<file path="config.mk">
export PLATFORM = ihp-sg13g2
export DESIGN_NAME = axi_rd_xbar_ctrl
export DESIGN_NICKNAME = d
export VERILOG_FILES = /design/src/rtl/axi_rd_pkg.sv /design/src/rtl/axi_addr_decode.sv /design/src/rtl/axi_rd_xbar_ctrl.sv
export SDC_FILE = /design/constraint.sdc
export NUM_CORES = 1
export LEC_CHECK = 0
export BUFFER_PORTS_ARGS = -buffer_cell sg13g2_buf_2
export CAP_MARGIN = 20
export CORE_MARGIN = 24
export CORE_UTILIZATION = 45
export CTS_CLUSTER_DIAMETER = 120
export DETAILED_ROUTE_END_ITERATION = 8
export PLACE_DENSITY = 0.78
export SYNTH_ARGS = -nofsm -noshare
export SYNTH_HDL_FRONTEND = slang
export SYNTH_SLANG_ARGS = --single-unit
export TNS_END_PERCENT = 20
</file>
<file path="constraint.sdc">
create_clock -name clkk -period 2.78 [get_ports clkk]
set_input_delay 0.278 -clock clkk [delete_from_list [all_inputs] [get_ports clkk]]
set_output_delay 0.278 -clock clkk [all_outputs]
set_load 0.01 [all_outputs]
</file>
<file path="src/rtl/axi_rd_pkg.sv">
`default_nettype none
// ============================================================================
// Module      : axi_rd_pkg
// Description : Shared AR state encoding and index-width helper for the
//               AXI read crossbar controller.
// Revision    : 1.0 - initial release
// ============================================================================
package axi_rd_pkg;

    localparam logic [1:0] AR_IDLE = 2'd0;
    localparam logic [1:0] AR_REQ  = 2'd1;
    localparam logic [1:0] AR_ERR  = 2'd2;

    // Index width that never collapses to zero bits.
    function automatic int clog2_min1(input int n);
        return (n > 2) ? $clog2(n) : 1;
    endfunction

endpackage
`default_nettype wire

</file>
<file path="src/rtl/axi_addr_decode.sv">
`default_nettype none
// ============================================================================
// Module      : axi_addr_decode
// Description : One address against NUM_S inclusive ranges; one-hot hit with
//               lowest index winning on overlap, plus a miss flag.
// Revision    : 1.0 - initial release
// ============================================================================
module axi_addr_decode #(
    parameter int NUM_S  = 2,
    parameter int ADDR_W = 32
) (
    input  logic [ADDR_W-1:0]       addr,
    input  logic [NUM_S*ADDR_W-1:0] slv_base,
    input  logic [NUM_S*ADDR_W-1:0] slv_limit,
    output logic [NUM_S-1:0]        hit,
    output logic                    miss
);

    // Descending scan so the lowest matching slave is the last one written.
    always_comb begin
        hit  = '0;
        miss = 1'b1;
        for (int s = NUM_S - 1; s >= 0; s--) begin
            if ((addr >= slv_base[s*ADDR_W +: ADDR_W]) &&
                (addr <= slv_limit[s*ADDR_W +: ADDR_W])) begin
                hit    = '0;
                hit[s] = 1'b1;
                miss   = 1'b0;
            end
        end
    end

endmodule
`default_nettype wire

</file>
<file path="src/rtl/axi_rd_xbar_ctrl.sv">
`default_nettype none
// ============================================================================
// Module      : axi_rd_xbar_ctrl
// Description : AXI read crossbar control: round-robin AR arbitration with
//               address decode, one outstanding burst per slave and R routing.
// Revision    : 1.0 - initial release
// ============================================================================
module axi_rd_xbar_ctrl
    import axi_rd_pkg::*;
#(
    parameter int NUM_M  = 2,
    parameter int NUM_S  = 2,
    parameter int ADDR_W = 32,
    parameter int MW     = clog2_min1(NUM_M),
    parameter int SW     = clog2_min1(NUM_S)
) (
    input  logic                    clkk,
    input  logic                    resett,
    input  logic [NUM_S*ADDR_W-1:0] slv_base,
    input  logic [NUM_S*ADDR_W-1:0] slv_limit,
    input  logic [NUM_M-1:0]        m_arvalid,
    input  logic [NUM_M*ADDR_W-1:0] m_araddr,
    output logic [NUM_M-1:0]        m_arready,
    output logic [NUM_S-1:0]        s_arvalid,
    input  logic [NUM_S-1:0]        s_arready,
    output logic [MW-1:0]           ar_msel,
    input  logic [NUM_S-1:0]        s_rvalid,
    input  logic [NUM_S-1:0]        s_rlast,
    output logic [NUM_S-1:0]        s_rready,
    input  logic [NUM_M-1:0]        m_rready,
    output logic [NUM_M-1:0]        m_rvalid,
    output logic [NUM_M*SW-1:0]     r_ssel,
    output logic [NUM_M-1:0]        dec_err
);

    logic [1:0]       r_state;
    logic [MW-1:0]    r_g;
    logic [MW-1:0]    r_rr;
    logic [SW-1:0]    r_tgt;
    logic [NUM_S-1:0] r_busy;
    logic [NUM_M-1:0] r_mbusy;
    logic [MW-1:0]    r_owner [NUM_S];

    logic [NUM_S-1:0] w_hit [NUM_M];
    logic [NUM_M-1:0] w_miss;
    logic [SW-1:0]    w_tidx [NUM_M];
    logic [NUM_M-1:0] w_elig;
    logic             w_found;
    logic [MW-1:0]    w_pick;
    logic [MW-1:0]    w_cand;
    logic [MW-1:0]    w_g_next;
    logic [NUM_S-1:0] w_rdone;

    generate
        for (genvar m = 0; m < NUM_M; m++) begin : g_dec
            axi_addr_decode #(.NUM_S(NUM_S), .ADDR_W(ADDR_W)) u_dec (
                .addr      (m_araddr[m*ADDR_W +: ADDR_W]),
                .slv_base  (slv_base),
                .slv_limit (slv_limit),
                .hit       (w_hit[m]),
                .miss      (w_miss[m])
            );
        end
    endgenerate

    // Busy is the registered value, so a slave freed this cycle waits one more.
    always_comb begin
        for (int m = 0; m < NUM_M; m++) begin
            w_tidx[m] = '0;
            for (int s = 0; s < NUM_S; s++) begin
                if (w_hit[m][s]) w_tidx[m] = SW'(s);
            end
            w_elig[m] = m_arvalid[m] && !r_mbusy[m] && (w_miss[m] || !r_busy[w_tidx[m]]);
        end
    end

    always_comb begin
        w_found = 1'b0;
        w_pick  = '0;
        w_cand  = '0;
        for (int k = 0; k < NUM_M; k++) begin
            w_cand = MW'((int'(r_rr) + k) % NUM_M);
            if (!w_found && w_elig[w_cand]) begin
                w_found = 1'b1;
                w_pick  = w_cand;
            end
        end
    end

    assign w_g_next = (r_g == MW'(NUM_M - 1)) ? '0 : r_g + MW'(1);
    assign ar_msel  = r_g;

    always_comb begin
        s_arvalid = '0;
        m_arready = '0;
        dec_err   = '0;
        if (r_state == AR_REQ) begin
            s_arvalid[r_tgt] = 1'b1;
            m_arready[r_g]   = s_arready[r_tgt];
        end else if (r_state == AR_ERR) begin
            m_arready[r_g] = 1'b1;
            dec_err[r_g]   = 1'b1;
        end
    end

    always_comb begin
        m_rvalid = '0;
        r_ssel   = '0;
        s_rready = '0;
        for (int s = 0; s < NUM_S; s++) begin
            if (r_busy[s]) begin
                m_rvalid[r_owner[s]]                  = s_rvalid[s];
                r_ssel[int'(r_owner[s])*SW +: SW]     = SW'(s);
                s_rready[s]                           = m_rready[r_owner[s]];
            end
        end
    end

    assign w_rdone = r_busy & s_rvalid & s_rready & s_rlast;

    always_ff @(posedge clkk) begin
        if (resett) begin
            r_state <= AR_IDLE;
            r_g     <= '0;
            r_rr    <= '0;
            r_tgt   <= '0;
            r_busy  <= '0;
            r_mbusy <= '0;
            for (int s = 0; s < NUM_S; s++) r_owner[s] <= '0;
        end else begin
            for (int s = 0; s < NUM_S; s++) begin
                if (w_rdone[s]) begin
                    r_busy[s]            <= 1'b0;
                    r_mbusy[r_owner[s]]  <= 1'b0;
                end
            end
            case (r_state)
                AR_IDLE: begin
                    if (w_found) begin
                        r_g     <= w_pick;
                        r_tgt   <= w_tidx[w_pick];
                        r_state <= w_miss[w_pick] ? AR_ERR : AR_REQ;
                    end
                end
                AR_REQ: begin
                    if (s_arready[r_tgt]) begin
                        r_busy[r_tgt]  <= 1'b1;
                        r_owner[r_tgt] <= r_g;
                        r_mbusy[r_g]   <= 1'b1;
                        r_rr           <= w_g_next;
                        r_state        <= AR_IDLE;
                    end
                end
                AR_ERR: begin
                    r_rr    <= w_g_next;
                    r_state <= AR_IDLE;
                end
                default: r_state <= AR_IDLE;
            endcase
        end
    end

endmodule
`default_nettype wire

</file>
# [Yosys cells after proc, flatten, opt, wreduce, memory -nomap -nowiden]
# Memory sizes are Yosys's and may differ from the RTL's.
# Cells that the tools add are included.
# W data, S select, Z words.
[totals] regBits=9 ramBits=2 in_bits=204 out_inout_bits=13 elab_cells=157 n_memories=1
[classes] add_sub_neg=2 order_cmp=24 eq_ne=4 muxes=81 bitwise_logic=12 n_reduce_logical=27
[memory_table] name="r_owner" words=2 word_bits=1 rd=2 rd_clocked_by_memory_dff=0 write_ports=2 line="axi_rd_xbar_ctrl.sv:42" rtl="logic [MW-1:0] r_owner [NUM_S];"
[op_table] op="$ge A32 B32 Y1" n=4
[op_table] op="$le A32 B32 Y1" n=4
[op_table] op="$mux W1" n=51
[op_table] op="$mux W2" n=22
[op_table] op="$lt A1 B2 Y1 const B" n=10
[op_table] op="$and A2 B2 Y2" n=7
[op_table] op="$logic_and A1 B1 Y1" n=14
[op_table] op="$reduce_and A2 Y1" n=3
[op_table] op="$demux W1 S1" n=5
[op_table] op="$ge A1 B1 Y1 const B" n=5
[op_table] op="$logic_not A1 Y1" n=5
[op_table] op="$not A2 Y2" n=2
[op_table] op="$or A2 B2 Y2" n=2
[op_table] op="$pmux W2 S2" n=1
[op_table] op="$add A1 B1 Y1 const B" n=2
[op_table] op="$bwmux W2" n=1
[op_table] op="$eq A2 B1 Y1 const B" n=1
[op_table] op="$eq A2 B2 Y1 const B" n=1
[op_table] op="$ge A2 B2 Y1 const B" n=1
[op_table] op="$logic_not A2 Y1" n=1
[op_table] op="$logic_or A1 B1 Y1" n=2
[op_table] op="$ne A2 B1 Y1 const B" n=1
[op_table] op="$ne A2 B2 Y1 const B" n=1
[op_table] op="$not A1 Y2" n=1
[op_table] op="other kinds (3)" n=3

# [Depth between registers and ports, before layout]
# Gate-level depths: netlist (run 1).
[depth] ltp_word=21 mapped_depth=12

# [Hierarchy]
# Synthesis (run 1) repeated with hierarchy kept, for this count alone.
[unflattened] hier_cells=1125 hier_area_um2=11531.2
[modules_own_cells] module="axi_addr_decode" instances=2 cells_each=514 area_per_inst_um2=5092.5 seq_area_each_um2=0.0
[modules_own_cells] module="axi_rd_xbar_ctrl" instances=1 cells_each=97 area_per_inst_um2=1346.2 seq_area_each_um2=538.9

# [Worst setup path after synthesis (run 1)]
# OpenSTA, ideal clock, no wires.
[synth_timing] path_type="input port to flip-flop" startpoint="input m_araddr[26]" endpoint="register r_state[0]" arrival_ns=1.788 setup_slack_ns=0.866 path_stages=12 cell_sequence="buf_4 -> xnor2_1 -> o21ai_1 -> or4_1 -> or2_1 -> or4_1 -> o21ai_1 -> a21o_1 -> nand4_1 -> a221oi_1 -> or4_1 -> a21oi_1"
[synth_via] elab_chain_len=21 word_cells_on_any_way=33 cone_classes="order compare: 4; eq/ne: 1; mux: 20; reduce/logical: 8"
[synth_lines] item="start, declared" line="axi_rd_xbar_ctrl.sv:22" rtl="input logic [NUM_M*ADDR_W-1:0] m_araddr,"
[synth_lines] item="$ge A32 B32 Y1 or $le A32 B32 Y1 (tied branches)" line="axi_addr_decode.sv:24, axi_addr_decode.sv:25"
[synth_lines] item="$logic_and A1 B1 Y1" line="axi_addr_decode.sv:24" rtl="if ((addr >= slv_base[s*ADDR_W +: ADDR_W]) &&"
[synth_lines] item="$mux W2 (2 in a row)" line="axi_addr_decode.sv:24"
[synth_lines] item="$mux W1" line="axi_rd_xbar_ctrl.sv:71" rtl="if (w_hit[m][s]) w_tidx[m] = SW'(s);"
[synth_lines] item="$mux W1 (implied by the code) (2 in a row)" line="axi_rd_xbar_ctrl.sv:73" rtl="w_elig[m] = m_arvalid[m] && !r_mbusy[m] && (w_miss[m] || !r_busy[w_tidx[m]]);"
[synth_lines] item="$logic_not A1 Y1" line="axi_rd_xbar_ctrl.sv:73"
[synth_lines] item="$logic_or A1 B1 Y1" line="axi_rd_xbar_ctrl.sv:73"
[synth_lines] item="$logic_and A1 B1 Y1" line="axi_rd_xbar_ctrl.sv:73"
[synth_lines] item="$mux W1 (implied by the code) (2 in a row)" line="axi_rd_xbar_ctrl.sv:83" rtl="if (!w_found && w_elig[w_cand]) begin"
[synth_lines] item="$mux W1" line="axi_rd_xbar_ctrl.sv:83"
[synth_lines] item="$logic_not A1 Y1" line="axi_rd_xbar_ctrl.sv:83"
[synth_lines] item="$logic_and A1 B1 Y1" line="axi_rd_xbar_ctrl.sv:83"
[synth_lines] item="$mux W1" line="axi_rd_xbar_ctrl.sv:83"
[synth_lines] item="$mux W1 (implied by the code) (2 in a row)" line="axi_rd_xbar_ctrl.sv:142" rtl="r_state <= w_miss[w_pick] ? AR_ERR : AR_REQ;"
[synth_lines] item="$mux W2" line="axi_rd_xbar_ctrl.sv:142"
[synth_lines] item="$mux W2" line="axi_rd_xbar_ctrl.sv:139" rtl="if (w_found) begin"
[synth_lines] item="$pmux W2 S2" line="axi_rd_xbar_ctrl.sv:137" rtl="case (r_state)"
[synth_lines] item="end signal, assigned" line="axi_rd_xbar_ctrl.sv:142"
[synth_lines] item="end, declared" line="axi_rd_xbar_ctrl.sv:36" rtl="logic [1:0] r_state;"
# Parallel ways exist; a longest one is shown, timed or not. The select of a mux whose other input is x is not followed.
# A chain may end at the register's enable or synchronous reset.

# [Worst setup path in the final report (run 1)]
[layout_timing] startpoint="input m_araddr[30]" endpoint="register r_state[0]"
# The elaborated chain is that of the path after synthesis.

==> results.yml, run 1 <==
run_status:
  status: "completed"
drt:
  wl_per_cell_um: 28.5
  wl_metal2_mm: 19.1
  dr_wl_metal3_mm: 17.0
  routed-wl-metal4_mm: 2.24
  wl_mm: 38.4
  ant_nets: 0
  drc: 0
  via_per_inst: 6.51
  drtPass1Iterations: 5
  vias: 8751
  drt_iter0_drc: 647
layout:
  syn_to_final_growth_pct: 12.3
  n_antenna_cell: 0
  design_area_sq_um: 13300
  final_nets: 1550
  drive_gt1_share_pct: 16.5
setup_path:
  path_class: "in2reg"
  critPathLaunchType: "input port"
  arrival_ns: 2.46
  cp.required_ns: 2.79
  end_kind: "register"
  rr_worst_depth: 8
  critPathMaxFanout: 8
clock_tree:
  clock_sinks: 11
  cts_resized: 0
  cts_buffers: 3
  hold_buffers: 0
  cts_setup_buffers: 0
  clockBufferDepth: 2
  htreeDepth: 1
  cts_root_buffer: "buf_8"
  cts.clk_slew.worst_paths_ns: 0.03
  worstSkewPairLatency_ns: 0.13
  cts_tree: "built"
global_routing:
  grt_max_degree: 9
  grt_pass1_wl_mm: 57.6
  overflow: 0
  grt_pass1_vias: 8447
  track_usage_pct: 11.0
  antenna_found_initial: 0
sta:
  slew_headroom_pct: 85.8
  setup-tns-final_ns: 0
  rsz0062_at_grt: "no"
  finClkSkew_ns: 0.00137
  setup_viol: 0
  max_freq_mhz: 408
  drv_slew: 0
  drv_fanout: 0
  finalCritPeriodShare_pct: 88.1
  hold_violations: 0
  tightest_slew_ns: 0.356
  min_period_ns: 2.45
logic_synthesis:
  syn_area_per_cell_sq_um: 10.0
  yosysTopAreaCell: "nand2b_1"
  ys.flop_type: "dfrbpq_1"
  synth-seq-cells: 11
  syn_area_sq_um: 11800
  ys_top_cells_by_area: "nand2b_1, xor2_1, o21ai_1, a221oi_1, nand2_1"
  netlist.area_leader.share_pct: 11.5
  synth_most_common_cell: "nand2b_1"
  netlist_instances: 1179
  seq_area_frac_synth_pct: 4.56
  ys_types: 34
  synthTopCellsByCount: "nand2b_1, inv_1, nand2_1"
  synth_warnings: 1
die:
  die_w_um: 210
  design.portCount: 217
  coreArea_sq_um: 25700
  initial_core_util_pct: 46.0
  dieArea_sq_um: 44100
  rows: 42
  tap_cells: 0
  die_height_um: 210
placed_design:
  gp_congestion: 0.589
  placed_area_sq_um: 13200
  hpwlAfterDp_mm: 33.6
  io_buffers: 216
hold_path:
  hold_class: "reg2reg"
  hold_depth: 2
power:
  power.ir.vdd_worst_v: 0.00302
  power_leakage_nw: 818
  power_density_nw_per_um2: 86.8
job:
  max_cap_viol_count: 0
registers in the layout, summed over array words and instances (netlist names):
signal and cells:
r_owner 2, r_state 2, r_mbusy 2, r_tgt 1, r_busy 2, ar_msel 1
r_rr 1
cell families after synthesis:
| family | synth area share, % |
|---|---|
| buf+inv | 12.3 |
| flops | 4.56 |
| simple gates | 44.8 |
| xor+xnor | 13.4 |
| compound gates | 24.6 |
| other cells | 0.0614 |
| mux | 0.307 |
layout by cell type, fill, tap and decap left out, drive strengths merged, types with 37 or more instances in the layout:
| cell | Yosys | final |
|---|---|---|
| nor2b | 77 | 77 |
| buf | 90 | 245 |
| nor2 | 58 | 58 |
| o21ai | 97 | 97 |
| inv | 111 | 112 |
| a221oi | 57 | 57 |
| nand2b | 150 | 150 |
| nor3 | 37 | 37 |
| xor2 | 72 | 72 |
| a22oi | 41 | 41 |
| a21oi | 64 | 64 |
| nand2 | 99 | 99 |
| xnor2 | 37 | 37 |
layer usage:
layer / track usage (%) / part of all wire (%) / vias to the layer above
Metal1: - / - / 4363
Metal2: 27.2 / 50 / 4007
Metal3: 17.1 / 44 / 377
Metal4: 0.729 / 5.8 / 4
Metal5: 0 / 0.070 / -
final timing paths:
path                              startpoint    endpoint  slack (ns)
worst min register to register    r_mbusy[1]  r_mbusy[1]        0.30
worst min-delay path              r_mbusy[1]  r_mbusy[1]        0.30
worst max-delay path            m_araddr[30]  r_state[0]        0.33
worst max register to register    r_state[0]        r_rr        1.62
layout make-up:
class | count | area (sq um)
multi-input cells | 966 | 9820
tie cells | 11 | 79.8
fillers | 1673 | 12400
repair buffers | 242 | 2150
inverters | 111 | 606
flip-flops and latches | 11 | 539
clock buffers | 3 | 70.8
clock inverters | 1 | 5.44
report_power, final:
| part | internal, mW | switching (mW) |
|---|---|---|
| clock network | 0.0807 | 0.0454 |
| registers | 0.238 | 0.0114 |
| logic | 0.338 | 0.438 |
critical path, cell delays in order:
cell      delay, ns
buf_2          0.06
buf_1          0.17
nor2b_1        0.07
nor4_1         0.26
nand4_1        0.37
nor3_1         0.29
and3_1         0.19
a21o_1         0.10
nand4_1        0.23
a221oi_1       0.23
or4_1          0.15
a21oi_1        0.06
stage by stage:
stage | hold slack, ns | total power [mW] | utilization (%) | cells | setup slack, ns
global placement | 0.295 | 0.996 | 51.4 | 1341 | 0.238
global route | 0.318 | 1.23 | 51.7 | 1345 | 0.157
finish | 0.303 | 1.15 | 51.7 | 1345 | 0.330
CTS | 0.303 | 1.14 | 51.7 | 1345 | 0.360
floorplan | 0.280 | 0.760 | - | 1189 | 0.866
detailed placement | 0.295 | 1.01 | 51.4 | 1341 | 0.221
No activity file was read; power rests on OpenSTA's default activity.
==> run 2, diff against run 1 <==
- SYNTH_HIERARCHICAL: unset -> 1
==> run 2 against run 1 <==
Against the previous run:
- worst setup slack lost 0.019 ns
- combinational power grew 0.8%
- global-route usage is essentially flat
- flip-flop and latch count is the same
- non-clock buffer count grew 2
==> results.yml, run 2 <==
logic_synthesis:
  synth_most_common_cell: "nand2b_1"
  yosysTopAreaCell: "nand2b_1"
  synth-xor-area-share_pct: 12.6
  synth_comb_area_leader: "simple AND/OR/NAND/NOR gates"
  netlist.area_leader.share_pct: 10.9
  syn_area_per_cell_sq_um: 10.3
  synth_compound_area_share_pct: 26.4
  synthMuxAreaShare_pct: 0.960
  ys_types: 40
  seq_area_frac_synth_pct: 4.67
  synthTopCellsByCount: "nand2b_1, o21ai_1, inv_1"
  syn_area_sq_um: 11500
  synthSimpleGateAreaFrac_pct: 44.3
  synth-seq-cells: 11
  synth_warnings: 5
  ys_top_cells_by_area: "nand2b_1, o21ai_1, nor2b_1, xor2_1, a221oi_1"
  ys.flop_type: "dfrbpq_1"
  netlist_instances: 1125
global_routing:
  grt_pass1_wl_mm: 55.3
  grt_max_degree: 9
  grt_pass1_vias: 8257
  track_usage_pct: 11.0
  overflow: 0
  antenna_found_initial: 0
setup_path:
  end_kind: "register"
  critical_path_buf_inv_count: 2
  critPathMaxFanout: 7
  path_class: "in2reg"
  critPathLaunchType: "input port"
  cp_slowest_cell: "nor4_2"
  cp.required_ns: 2.79
  path_cells: "buf_2, buf_1, nand2b_2, nand4_1, nor4_2, nand2_2, nor4_2, nand3_1, a221oi_1, nor2b_1, mux2_1, a21o_1, a21o_2, mux2_1, and4_1"
  critical_path.max_stage_delay_ns: 0.22
  arrival_ns: 2.48
  r2r_slack_ns: 1.67
  critical-path-top-delay-family: "simple AND/OR/NAND/NOR gates"
placed_design:
  gp_congestion: 0.559
  dpl_worst_slack_ns: 0.158
  io_buffers: 216
  hpwlAfterDp_mm: 33.1
layout:
  multi_input_area_sq_um: 9710
  final_nets: 1536
  final_common_cell: "buf_2"
  final_cell_mix: "buf_2, nand2b_1, o21ai_1"
  fillers: 1621
  final_core_util_pct: 53.2
  syn_to_final_growth_pct: 14.2
  drive_gt1_share_pct: 17.9
  n_antenna_cell: 0
  seqCellArea_sq_um: 539
drt:
  drc: 0
  wl_metal2_mm: 19.1
  drt_iter0_drc: 590
  vias: 8691
  dr_wl_metal3_mm: 16.7
  drtPass1Iterations: 5
  wl_per_cell_um: 28.4
  wl_mm: 37.9
  via_per_inst: 6.53
  ant_nets: 0
  routed-wl-metal4_mm: 2.06
clock_tree:
  clock_sinks: 11
  cts_tree: "built"
  hold_buffers: 0
  cts_root_buffer: "buf_8"
  htreeDepth: 1
  cts_buffers: 3
  cts_resized: 0
  cts_setup_buffers: 0
  cts.clk_slew.worst_paths_ns: 0.03
  clockBufferDepth: 2
  worstSkewPairLatency_ns: 0.12
die:
  tap_cells: 0
  rows: 41
  dieArea_sq_um: 43300
  die_w_um: 208
  die_height_um: 208
  initial_core_util_pct: 46.6
  coreArea_sq_um: 24800
  design.portCount: 217
sta:
  finalCritPeriodShare_pct: 88.8
  slew_headroom_pct: 87.6
  worst_slack_ns: 0.311
  max_freq_mhz: 405
  setup_viol: 0
  rsz0062_at_grt: "no"
  tightest_slew_ns: 0.310
  whs_ns: 0.305
  drv_slew: 0
  min_period_ns: 2.47
  hold_violations: 0
  setup-tns-final_ns: 0
  finClkSkew_ns: 0.000632
  drv_fanout: 0
run_status:
  status: "completed"
power:
  power.total_mw: 1.15
  power_density_nw_per_um2: 87.5
  power.ir.vdd_worst_v: 0.00399
  power_leakage_nw: 764
job:
  max_cap_viol_count: 0
hold_path:
  hold_class: "reg2reg"
==> run 2: worst register-to-register path, stage by stage, from the launching register on <==
cell,delay [ns]
dfrbpq_1,0.24
mux2_1,0.16
a21o_1,0.13
a21o_2,0.17
mux2_1,0.14
and4_1,0.15
==> run 2: power breakdown <==
group	total [mW]	internal, mW	switching, mW
Combinational	0.782	0.344	0.438
Sequential	0.250	0.239	0.0104
Clock	0.121	0.0805	0.0396
==> run 2: final cells by class <==
cell class | count | area share [%]
flip-flops and latches | 11 | 4.09
clock inverters | 1 | 0.0413
tie cells | 11 | 0.606
repair buffers | 244 | 16.4
inverters | 109 | 4.56
clock buffers | 3 | 0.537
multi-input cells | 952 | 73.7
==> run 2: cells by family (layout without fill, tap and decap cells) <==
group	count (synthesis)	count (layout)
AO/OA/AOI/OAI	287	287
other	1	11
multiplexers	6	6
buffers and inverters	161	357
AND/OR/NAND/NOR	559	559
flip-flops	11	11
XOR/XNOR	100	100
==> run 2: path summary, 6_finish.rpt <==
kind,start,end,cells past startpoint
max,m_araddr[59],r_state[1],15
max reg2reg,r_busy[1],r_state[1],5
min reg2reg,r_mbusy[1],r_mbusy[1],2
min,r_mbusy[1],r_mbusy[1],2
==> run 2: routing by layer <==
metal	vias up	track usage (%)	share of wire, %
Metal1	4311	-	-
Metal3	370	17.2	44
Metal4	3	0.319	5.4
Metal2	4007	27.6	50
Metal5	-	0	0.061
==> run 2: metrics by stage <==
stage | instances | cell area [sq um]
2_1_floorplan | 1135 | 11600
3_3_place_gp | 1327 | 13100
3_5_place_dp | 1327 | 13100
4_1_cts | 1331 | 13200
5_1_grt | 1331 | 13200
6_report | 1331 | 13200
==> run 3, diff against run 2 <==
- PLACE_DENSITY: 0.78 -> 0.68
==> run 3 against run 2 <==
Against the previous run:
- cell count decreased by 0.15%
- worst hold slack improved by 0.0049 ns
- clock skew increased by 0.0011 ns
- critical endpoint unchanged
- sequential share of layout area about the same
- combinational power decreased by 0.8%
- core utilization decreased by 0.059 points
- largest cell class unchanged
- critical path depth decreased by 1
- first-iteration DRC count decreased by 0.85%
==> results.yml, run 3 (synthesis gave the netlist of run 2 again) <==
clock_tree:
  cts_buffers: 3
  hold_buffers: 0
  cts_tree: "built"
  clockBufferDepth: 2
  cts_root_buffer: "buf_8"
  cts_resized: 0
  clock_sinks: 11
  worstSkewPairLatency_ns: 0.13
  cts.clk_slew.worst_paths_ns: 0.03
  cts_setup_buffers: 0
  htreeDepth: 1
power:
  p_sw_mw: 0.484
  power_density_nw_per_um2: 87.3
  clkPwrFrac_pct: 10.6
  intPower_mw: 0.663
  power.ir.vdd_worst_v: 0.00234
  power.total_mw: 1.15
  pwr-share-seq_pct: 21.7
  power.share.switching_pct: 42.1
  comb_power_share_pct: 67.6
  power_leakage_nw: 769
sta:
  setup-tns-final_ns: 0
  finClkSkew_ns: 0.00177
  worst_slack_ns: 0.239
  slew_headroom_pct: 86.1
  whs_ns: 0.310
  drv_slew: 0
  finalCritPeriodShare_pct: 91.4
  min_period_ns: 2.54
  tightest_slew_ns: 0.348
  max_freq_mhz: 394
  drv_fanout: 0
  setup_viol: 0
  rsz0062_at_grt: "no"
  hold_violations: 0
drt:
  drt_iter0_drc: 585
  wl_per_cell_um: 28.4
  dr_wl_metal3_mm: 17.5
  drtPass1Iterations: 5
  ant_nets: 0
  drc: 0
  vias: 8532
  routed-wl-metal4_mm: 1.63
  wl_mm: 37.7
  wl_metal2_mm: 18.6
  via_per_inst: 6.42
  dr.max_layer_used: "Metal5"
setup_path:
  critPathLaunchType: "input port"
  end_kind: "register"
  critPathMaxFanout: 7
  arrival_ns: 2.55
  cp.required_ns: 2.79
  path_class: "in2reg"
placed_design:
  hpwlAfterDp_mm: 33.0
  dpl_worst_slack_ns: 0.143
  io_buffers: 216
  gp_congestion: 0.575
layout:
  final_cell_mix: "buf_2, nand2b_1, o21ai_1"
  syn_to_final_growth_pct: 14.1
  fillers: 1590
  drive_gt1_share_pct: 17.9
  final_common_cell: "buf_2"
  final_nets: 1534
  n_antenna_cell: 0
  final_core_util_pct: 53.1
hold_path:
  hold_class: "reg2reg"
global_routing:
  track_usage_pct: 11.0
  overflow: 0
  antenna_found_initial: 0
  grt_pass1_wl_mm: 55.4
  grt_pass1_vias: 8363
  grt_max_degree: 9
die:
  initial_core_util_pct: 46.6
  rows: 41
  design.portCount: 217
  tap_cells: 0
  die_height_um: 208
  dieArea_sq_um: 43300
  coreArea_sq_um: 24800
  die_w_um: 208
job:
  max_cap_viol_count: 0
run_status:
  status: "completed"
run 3: layout make-up:
class                           instances  area, sq um  area share [%]
Sequential cell                        11          539            4.10
Clock inverter                          1         5.44          0.0414
Tie cell                               11         79.8           0.607
Clock buffer                            3         70.8           0.538
Multi-Input combinational cell        952         9710            73.8
Inverter                              109          601            4.57
Timing Repair Buffer                  242         2150            16.3
run 3: power by group through the flow:
| stage | sequential, mW | combinational [mW] | clock [mW] |
|---|---|---|---|
| 2_1_floorplan | 0.248 | 0.499 | 0 |
| 3_3_place_gp | 0.251 | 0.754 | 0 |
| 3_5_place_dp | 0.251 | 0.761 | 0 |
| 4_1_cts | 0.249 | 0.764 | 0.123 |
| 5_1_grt | 0.251 | 0.849 | 0.129 |
| 6_report | 0.249 | 0.776 | 0.122 |
run 3: path summary, 6_finish.rpt:
kind,start,end,slack [ns],cells after the start
hold reg to reg,r_rr,r_rr,0.31,2
hold / removal,r_rr,r_rr,0.31,2
setup reg to reg,r_busy[1],r_state[1],1.68,5
setup / recovery,m_araddr[59],r_state[1],0.24,14
run 3: metal layers:
metal | GRT usage [%] | up-vias
Metal1 | - | 4311
Metal2 | 26.5 | 3895
Metal5 | 0 | -
Metal4 | 0.0411 | 6
Metal3 | 18.2 | 320
run 3: worst max-delay path: stages:
cell	delay (ns)
buf_2	0.11
xnor2_1	0.12
nand4_1	0.23
nor2_1	0.22
nand3_1	0.11
nor4_1	0.16
a221oi_1	0.19
a221oi_1	0.16
nor2b_1	0.19
mux2_1	0.20
a21o_1	0.13
a21o_2	0.16
mux2_1	0.14
and4_1	0.15
run 3: metrics by stage:
step                      instances  area (sq um)
after global routing           1329         13200
after detailed placement       1325         13100
after global placement         1325         13100
final                          1329         13200
after CTS                      1329         13200
after floorplan                1135         11600
